### src/rtl/cache_fill_pkg.sv
// Shared types and constants for the cache miss-fill engine.
//   fill_state_e      : fill engine state (IDLE / FILL)
//   CACHE_SEL_I/_D    : cache_sel encodings
//   BLOCK_OFFSET_MASK : clears the in-block byte offset of a 16-byte block
//   WORD_W            : memory / cache word width
//   block_addr()      : byte address of a word within a block
package cache_fill_pkg;

  typedef enum logic {
    IDLE = 1'b0,
    FILL = 1'b1
  } fill_state_e;

  localparam logic        CACHE_SEL_I       = 1'b0;
  localparam logic        CACHE_SEL_D       = 1'b1;
  localparam logic [15:0] BLOCK_OFFSET_MASK = 16'hFFF0;
  localparam int unsigned WORD_W            = 16;

  // Word index never carries into the block base: the base has its low
  // four bits clear, so OR-ing the offset in is exact.
  function automatic logic [15:0] block_addr(input logic [15:0] base,
                                             input logic [2:0]  word);
    return base | {12'h000, word, 1'b0};
  endfunction

endpackage

### src/rtl/cache_fill_fsm_if.sv
// Miss/memory/cache-write bundle of the cache fill engine.
//   master : the fill engine (drives stall, memory request, cache writes)
//   slave  : the environment (caches raise misses, memory returns data)
interface cache_fill_fsm_if;
  import cache_fill_pkg::*;

  logic              i_miss;
  logic [15:0]       i_miss_addr;
  logic              d_miss;
  logic [15:0]       d_miss_addr;
  logic              stall;
  logic              mem_en;
  logic [15:0]       mem_addr;
  logic [WORD_W-1:0] mem_data_in;
  logic              mem_data_valid;
  logic              cache_sel;
  logic              cache_wr_en;
  logic [2:0]        cache_wr_word;
  logic [WORD_W-1:0] cache_wr_data;
  logic              tag_wr_en;
  logic              fill_done;

  modport master (
    input  i_miss, i_miss_addr, d_miss, d_miss_addr, mem_data_in, mem_data_valid,
    output stall, mem_en, mem_addr, cache_sel, cache_wr_en, cache_wr_word,
           cache_wr_data, tag_wr_en, fill_done
  );

  modport slave (
    output i_miss, i_miss_addr, d_miss, d_miss_addr, mem_data_in, mem_data_valid,
    input  stall, mem_en, mem_addr, cache_sel, cache_wr_en, cache_wr_word,
           cache_wr_data, tag_wr_en, fill_done
  );

endinterface

### src/rtl/block_word_counter.sv
// Modular word-index counter for walking a cache block.
//   clk, rst_n : clock, asynchronous active-low reset
//   load       : start a new walk at load_word (takes priority over en)
//   load_word  : first word of the walk
//   en         : advance to the next word (wraps modulo 2**W)
//   word       : current word index
//   last       : current word is the final one of the walk (start - 1)
module block_word_counter #(
  parameter int unsigned W = 3
) (
  input  logic         clk,
  input  logic         rst_n,
  input  logic         load,
  input  logic [W-1:0] load_word,
  input  logic         en,
  output logic [W-1:0] word,
  output logic         last
);

  logic [W-1:0] word_q, word_d;
  logic [W-1:0] start_q, start_d;
  logic [W-1:0] end_word;

  always_comb begin
    word_d  = word_q;
    start_d = start_q;
    if (load) begin
      word_d  = load_word;
      start_d = load_word;
    end else if (en) begin
      word_d = word_q + W'(1);
    end
  end

  always_ff @(posedge clk or negedge rst_n) begin
    if (!rst_n) begin
      word_q  <= '0;
      start_q <= '0;
    end else begin
      word_q  <= word_d;
      start_q <= start_d;
    end
  end

  assign end_word = start_q - W'(1);
  assign word     = word_q;
  assign last     = (word_q == end_word);

endmodule

### src/rtl/cache_fill_fsm.sv
// Miss-service engine behind the I- and D-caches. Arbitrates a pending
// miss (D over I), issues one memory read per block word on consecutive
// cycles, streams returned words into the selected cache's data array and
// writes the tag with the last word. Holds stall while a fill is pending.
//   clk, rst_n : clock, asynchronous active-low reset
//   bus        : cache_fill_fsm_if.master (misses, memory port, cache writes)
// Parameters: WORDS_PER_BLOCK (must be 8), MEM_LATENCY (fixed memory latency;
// the engine is latency-agnostic and simply counts returned words).
// Build option: define CACHE_FILL_CRITICAL_WORD_FIRST_EN to start both the
// issue and receive walks at the missing word instead of word 0.
module cache_fill_fsm
  import cache_fill_pkg::*;
#(
  parameter int unsigned WORDS_PER_BLOCK = 8,
  parameter int unsigned MEM_LATENCY     = 4
) (
  input logic              clk,
  input logic              rst_n,
  cache_fill_fsm_if.master bus
);

  localparam int unsigned IDX_W = $clog2(WORDS_PER_BLOCK);

  if (WORDS_PER_BLOCK != 8 || MEM_LATENCY == 0) begin : g_bad_params
    $error("cache_fill_fsm: WORDS_PER_BLOCK must be 8 and MEM_LATENCY nonzero");
  end

  fill_state_e state_q, state_d;
  logic        sel_q, sel_d;
  logic [15:0] base_q, base_d;
  logic        mem_en_q, mem_en_d;
  logic [15:0] mem_addr_q, mem_addr_d;

  logic             miss_any;
  logic [15:0]      miss_addr;
  logic [15:0]      miss_base;
  logic [IDX_W-1:0] start_word;
  logic             ctr_load;
  logic             issue_en;
  logic [IDX_W-1:0] issue_word;
  logic [IDX_W-1:0] issue_next;
  logic             issue_last;
  logic             rx_en;
  logic [IDX_W-1:0] rx_word;
  logic             rx_last;
  logic             wr_en;
  logic             tag_wr;

  // Issue counter holds the word currently presented on mem_addr; the first
  // request is launched straight from the IDLE transition so mem_en rises
  // the cycle after the miss is sampled.
  block_word_counter #(.W(IDX_W)) u_issue_ctr (
    .clk       (clk),
    .rst_n     (rst_n),
    .load      (ctr_load),
    .load_word (start_word),
    .en        (issue_en),
    .word      (issue_word),
    .last      (issue_last)
  );

  block_word_counter #(.W(IDX_W)) u_rx_ctr (
    .clk       (clk),
    .rst_n     (rst_n),
    .load      (ctr_load),
    .load_word (start_word),
    .en        (rx_en),
    .word      (rx_word),
    .last      (rx_last)
  );

  always_comb begin
    miss_any  = bus.d_miss | bus.i_miss;
    miss_addr = bus.d_miss ? bus.d_miss_addr : bus.i_miss_addr;
    miss_base = miss_addr & BLOCK_OFFSET_MASK;
`ifdef CACHE_FILL_CRITICAL_WORD_FIRST_EN
    start_word = miss_addr[IDX_W:1];
`else
    start_word = '0;
`endif
    issue_next = issue_word + IDX_W'(1);

    state_d    = state_q;
    sel_d      = sel_q;
    base_d     = base_q;
    mem_en_d   = 1'b0;
    mem_addr_d = '0;
    ctr_load   = 1'b0;
    issue_en   = 1'b0;
    rx_en      = 1'b0;
    wr_en      = 1'b0;
    tag_wr     = 1'b0;

    case (state_q)
      IDLE: begin
        if (miss_any) begin
          state_d    = FILL;
          sel_d      = bus.d_miss ? CACHE_SEL_D : CACHE_SEL_I;
          base_d     = miss_base;
          ctr_load   = 1'b1;
          mem_en_d   = 1'b1;
          mem_addr_d = block_addr(miss_base, start_word);
        end
      end
      FILL: begin
        if (mem_en_q && !issue_last) begin
          issue_en   = 1'b1;
          mem_en_d   = 1'b1;
          mem_addr_d = block_addr(base_q, issue_next);
        end
        if (bus.mem_data_valid) begin
          wr_en = 1'b1;
          rx_en = 1'b1;
          if (rx_last) begin
            tag_wr  = 1'b1;
            state_d = IDLE;
          end
        end
      end
      default: state_d = IDLE;
    endcase
  end

  always_ff @(posedge clk or negedge rst_n) begin
    if (!rst_n) begin
      state_q    <= IDLE;
      sel_q      <= CACHE_SEL_I;
      base_q     <= '0;
      mem_en_q   <= 1'b0;
      mem_addr_q <= '0;
    end else begin
      state_q    <= state_d;
      sel_q      <= sel_d;
      base_q     <= base_d;
      mem_en_q   <= mem_en_d;
      mem_addr_q <= mem_addr_d;
    end
  end

  assign bus.stall         = (state_q != IDLE) | bus.i_miss | bus.d_miss;
  assign bus.mem_en        = mem_en_q;
  assign bus.mem_addr      = mem_addr_q;
  assign bus.cache_sel     = sel_q;
  assign bus.cache_wr_en   = wr_en;
  assign bus.cache_wr_word = rx_word;
  assign bus.cache_wr_data = bus.mem_data_in;
  assign bus.tag_wr_en     = tag_wr;
  assign bus.fill_done     = tag_wr;

endmodule

### src/flat_wrapper.sv
// flat-port wrapper written by rule: the top's interface ports become plain ports
module cache_fill_fsm_flat import cache_fill_pkg::*;
#(
  parameter int unsigned WORDS_PER_BLOCK = 8,
  parameter int unsigned MEM_LATENCY     = 4
)
  (clk, rst_n, bus_i_miss, bus_i_miss_addr, bus_d_miss, bus_d_miss_addr, bus_mem_data_in, bus_mem_data_valid, bus_stall, bus_mem_en, bus_mem_addr, bus_cache_sel, bus_cache_wr_en, bus_cache_wr_word, bus_cache_wr_data, bus_tag_wr_en, bus_fill_done);
  cache_fill_fsm_if bus_i ();
  input logic clk;
  input logic rst_n;
  input wire logic [$bits(bus_i.i_miss)-1:0] bus_i_miss;
  input wire logic [$bits(bus_i.i_miss_addr)-1:0] bus_i_miss_addr;
  input wire logic [$bits(bus_i.d_miss)-1:0] bus_d_miss;
  input wire logic [$bits(bus_i.d_miss_addr)-1:0] bus_d_miss_addr;
  input wire logic [$bits(bus_i.mem_data_in)-1:0] bus_mem_data_in;
  input wire logic [$bits(bus_i.mem_data_valid)-1:0] bus_mem_data_valid;
  output wire logic [$bits(bus_i.stall)-1:0] bus_stall;
  output wire logic [$bits(bus_i.mem_en)-1:0] bus_mem_en;
  output wire logic [$bits(bus_i.mem_addr)-1:0] bus_mem_addr;
  output wire logic [$bits(bus_i.cache_sel)-1:0] bus_cache_sel;
  output wire logic [$bits(bus_i.cache_wr_en)-1:0] bus_cache_wr_en;
  output wire logic [$bits(bus_i.cache_wr_word)-1:0] bus_cache_wr_word;
  output wire logic [$bits(bus_i.cache_wr_data)-1:0] bus_cache_wr_data;
  output wire logic [$bits(bus_i.tag_wr_en)-1:0] bus_tag_wr_en;
  output wire logic [$bits(bus_i.fill_done)-1:0] bus_fill_done;
  assign bus_i.i_miss = bus_i_miss;
  assign bus_i.i_miss_addr = bus_i_miss_addr;
  assign bus_i.d_miss = bus_d_miss;
  assign bus_i.d_miss_addr = bus_d_miss_addr;
  assign bus_i.mem_data_in = bus_mem_data_in;
  assign bus_i.mem_data_valid = bus_mem_data_valid;
  assign bus_stall = bus_i.stall;
  assign bus_mem_en = bus_i.mem_en;
  assign bus_mem_addr = bus_i.mem_addr;
  assign bus_cache_sel = bus_i.cache_sel;
  assign bus_cache_wr_en = bus_i.cache_wr_en;
  assign bus_cache_wr_word = bus_i.cache_wr_word;
  assign bus_cache_wr_data = bus_i.cache_wr_data;
  assign bus_tag_wr_en = bus_i.tag_wr_en;
  assign bus_fill_done = bus_i.fill_done;
  cache_fill_fsm #(.WORDS_PER_BLOCK(WORDS_PER_BLOCK), .MEM_LATENCY(MEM_LATENCY)) u_core (.clk(clk), .rst_n(rst_n), .bus(bus_i));
endmodule
### config.mk
export PLATFORM = ihp-sg13g2
export DESIGN_NAME = cache_fill_fsm_flat
export DESIGN_NICKNAME = d
export VERILOG_FILES = /design/src/rtl/cache_fill_pkg.sv /design/src/rtl/cache_fill_fsm_if.sv /design/src/rtl/block_word_counter.sv /design/src/rtl/cache_fill_fsm.sv /design/src/flat_wrapper.sv
export SDC_FILE = /design/constraint.sdc
export NUM_CORES = 1
export LEC_CHECK = 0
export ABC_AREA = 1
export ABC_CLOCK_PERIOD_IN_PS = 1050
export BUFFER_PORTS_ARGS = -buffer_cell sg13g2_buf_2
export CORE_ASPECT_RATIO = 0.6
export CORE_MARGIN = 18
export CORE_UTILIZATION = 42
export CTS_CLUSTER_DIAMETER = 60
export DETAILED_ROUTE_END_ITERATION = 12
export GPL_ROUTABILITY_DRIVEN = 0
export PLACE_DENSITY = 0.77
export SYNTH_ARGS = -nofsm -noshare
export SYNTH_HDL_FRONTEND = slang
export SYNTH_SLANG_ARGS = --single-unit
### constraint.sdc
create_clock -name clk -period 1.05 [get_ports clk]
set_input_delay 0.2625 -clock clk [delete_from_list [all_inputs] [get_ports clk]]
set_output_delay 0.2625 -clock clk [all_outputs]
set_load 0.03 [all_outputs]
==> results.md <==
* Metal3 Usage GRT at 8.01%
* Status: finished, final reports clean
* Initial drt markers at 50
* NetSw at 1360 µW
* Crit share post-route at 97.1%
* Peak VDD IR at approximately 17 mV
* Worst R2R Start: u_core.state_q$_DFF_PN0_
* PwrDens at 1340 nW/µm²
* Clock Skew at 0.00601 ns
* Drt wl/cell at 20.8 µm
* Critical Path Start: u_core.u_rx_ctr.word[0]$_DFFE_PN0P_
* Setup crit end: bus_tag_wr_en
* Clock share of power at 12.7%
* CTS tree: built
* Post-placement cell area at 3440 µm²
* Final Max Tran Viols at 0
* Synth top cells by count: 38 x o21ai_1, 36 x dfrbpq_1, 35 x inv_1
* Drc violations at 0
* Minimum clock period at 1.02 ns
* DP Cell Count at around 240
* Fin nets at 307
* Total power at just under 5000 µW
* Share of power burned in registers at 58.1%
* Die width at between 100 and 150 µm
* Vias in the first global route at roughly 1300
* Hold Crit Class: in2reg
* Pin count of the biggest net entering global routing at 9
* Net Sw Frac at 27.3%
* Sequential area share after synthesis at 58.7%
* Synth area leader: dfrbpq_1
* Crit Path Max Fanout at 3
* Fin. Hold Viols at 0
* Pins over their fanout limit at 0
* Yosys cell types at 17
* Yosys warning count at 1
* First-pass iteration count of the detailed router at 4
* Routing usage on Metal2 at 12.3%
* Yosys reg bits at 36
* Wirelength, routed at 5320 µm
* Mean Syn Cell Area at ~16 µm²
* Tap cells at 0
* CP Class: reg2out
* Final setup vio count at 0
* Max Freq at 981 MHz
* GR Util Metal4 at 0.188%
* Setup Total Neg Slack at 0 ns
* Ys flop type: dfrbpq_1
* CP endpoint kind: output port
* H-Tree Depth at 3
* DP HPWL at between 4000 and 5000 µm
* Mapped Area at 3010 µm²
* Synth area leaders: dfrbpq_1 59%, o21ai_1 11%, nand2_1 7.5%, inv_1 6.3%, buf_1 5.1%
* Root Buffer: buf_4
* Starting density of the core at 42.9%
* Max Cap Violations at 0
* Max-Slew Margin vs Limit at 92.4%
* Combinational share of power at 29.2%
* Io pins at 94
* Antenna Cells at 0
* Power Internal at 3610 µW
* Reg2Reg Capture Point: u_core.bus.mem_addr[13]$_DFF_PN0_
* Worst Max-Slew Pin Slew at 0.189 ns
* Initial antenna violation count at 0
* Area growth from synthesis to layout at 23.2%
* Clk buf depth at 2
* Worst R2R Path Depth at 5
* Worst EP arrival at 0.76 ns
* Startpoint Class: register
* Num rows at 17
* IO Port Bufs at between 50 and 60
* Die span in y at 102 µm
* Routed vias/inst at 5.10
* Gr busiest metal: Metal2
* Global route overflow at 0
* Fraction of layout cells with a size suffix above 1 at about a third
* Worst skew pair latency at 0.22 ns
* Detail Route Antenna Nets at 0
* CTS Buf Count at 9
* Most frequent cell after synthesis: o21ai_1
* First-pass GRT wire length at about 8100 µm
* Clock sink count at 36
* RSZ-0062 raised after global routing: yes
* Leak at 0.228 µW
* Die area at 14700 µm²
* Cell Count, Final, Fillers Out at around 260
* R2R Setup Slk at 0.18 ns
* Synth Instances at 190
* CTS clk-pin slew, worst paths at 0.04 ns
* Synthesized Nets at 243
* Post-synth top area share at 58.7%
* Gr usage total at around 5.0%
* Core area at 7000 µm²
* Finished Core Util at 52.9%
* Final Cell Area at 3700 µm²
* DR vias at 1305
* Worst EP required at 0.79 ns
## worst max-delay path, cell delays in order, from the launching register on
cell and delay [ns]:
dfrbpq_2 0.21, inv_4 0.03, nor3_2 0.09, nand2_2 0.08, inv_4 0.05, buf_8 0.08
## cells by family (layout without fill, tap and decap cells)
group                  Yosys count  after routing  synth area share (%)
flip-flops                      36             36                  58.7
AO/OA/AOI/OAI                   39             39                  11.8
XOR/XNOR                         1              1                 0.483
other                            1              1                 0.241
AND/OR/NAND/NOR                 53             53                  14.7
buffers and inverters           60            126                  14.1
## sequential cells by signal (all words and copies together), names as in the netlist
signal / flops
u_core.bus.cache_sel: 1
u_core.bus.mem_addr: 15
u_core.base_q: 12
u_core.u_rx_ctr.word: 3
u_core.bus.mem_en: 1
u_core.u_issue_ctr.word: 3
u_core.state_q: 1
## worst min-delay path by stage
stage / start / end / slack (ns) / cells past startpoint
final: bus_d_miss / u_core.bus.cache_sel$_DFFE_PN0P_ / 0.25 / 3
after global routing: bus_d_miss / u_core.bus.cache_sel$_DFFE_PN0P_ / 0.25 / 3
after CTS: bus_d_miss / u_core.bus.cache_sel$_DFFE_PN0P_ / 0.25 / 3
after detailed placement: u_core.base_q[12]$_DFFE_PN0P_ / u_core.bus.mem_addr[12]$_DFF_PN0_ / 0.29 / 2
after global placement: u_core.bus.cache_sel$_DFFE_PN0P_ / u_core.bus.cache_sel$_DFFE_PN0P_ / 0.28 / 2
after floorplan: u_core.u_issue_ctr.word[2]$_DFFE_PN0P_ / u_core.u_issue_ctr.word[2]$_DFFE_PN0P_ / 0.28 / 2
## placed cells by master, fill, tap and decap left out, drive strengths merged
master / n
nand2: 37
inv: 40
xor2: 1
nand3: 3
tielo: 1
dfrbpq: 36
a21oi: 1
o21ai: 38
nor2b: 2
buf: 86
nor2: 6
nand3b: 1
nor3: 4
## metal layers
layer,wire length (µm),part of all wire (%)
Metal2,2970,56
Metal5,0,0
Metal3,2260,43
Metal4,80,1.5
## per-stage QoR
step | worst slack [ns] | hold slack (ns)
final | 0.0309 | 0.254
after global routing | -0.0293 | 0.248
after CTS | 0.00779 | 0.249
after detailed placement | 0.0361 | 0.292
after global placement | 0.0639 | 0.282
after floorplan | 0.0417 | 0.279
## power groups by stage
stage | registers [µW] | logic, µW | clock network (µW)
after CTS | 2890 | 1450 | 645
after floorplan | 3180 | 648 | 0
after global placement | 2890 | 1370 | 0
final | 2890 | 1450 | 629
after detailed placement | 2900 | 1380 | 0
after global routing | 2930 | 1610 | 700
## final cells by class
class                   count  area, µm²
fillers                   406       3300
clock inverters             4       21.8
tie cells                   1       7.26
clock buffers               9        131
flip-flops and latches     36       1770
multi-input cells          93        826
inverters                  36        216
repair buffers             77        731
## what timing repair did
action	4_1_cts	5_1_grt
pin swaps	1	3
resized for setup	12	3
hold buffers	0	0
setup buffers	2	5
endpoints found under the setup margin	2	3
No activity file was read; power rests on OpenSTA's default activity.
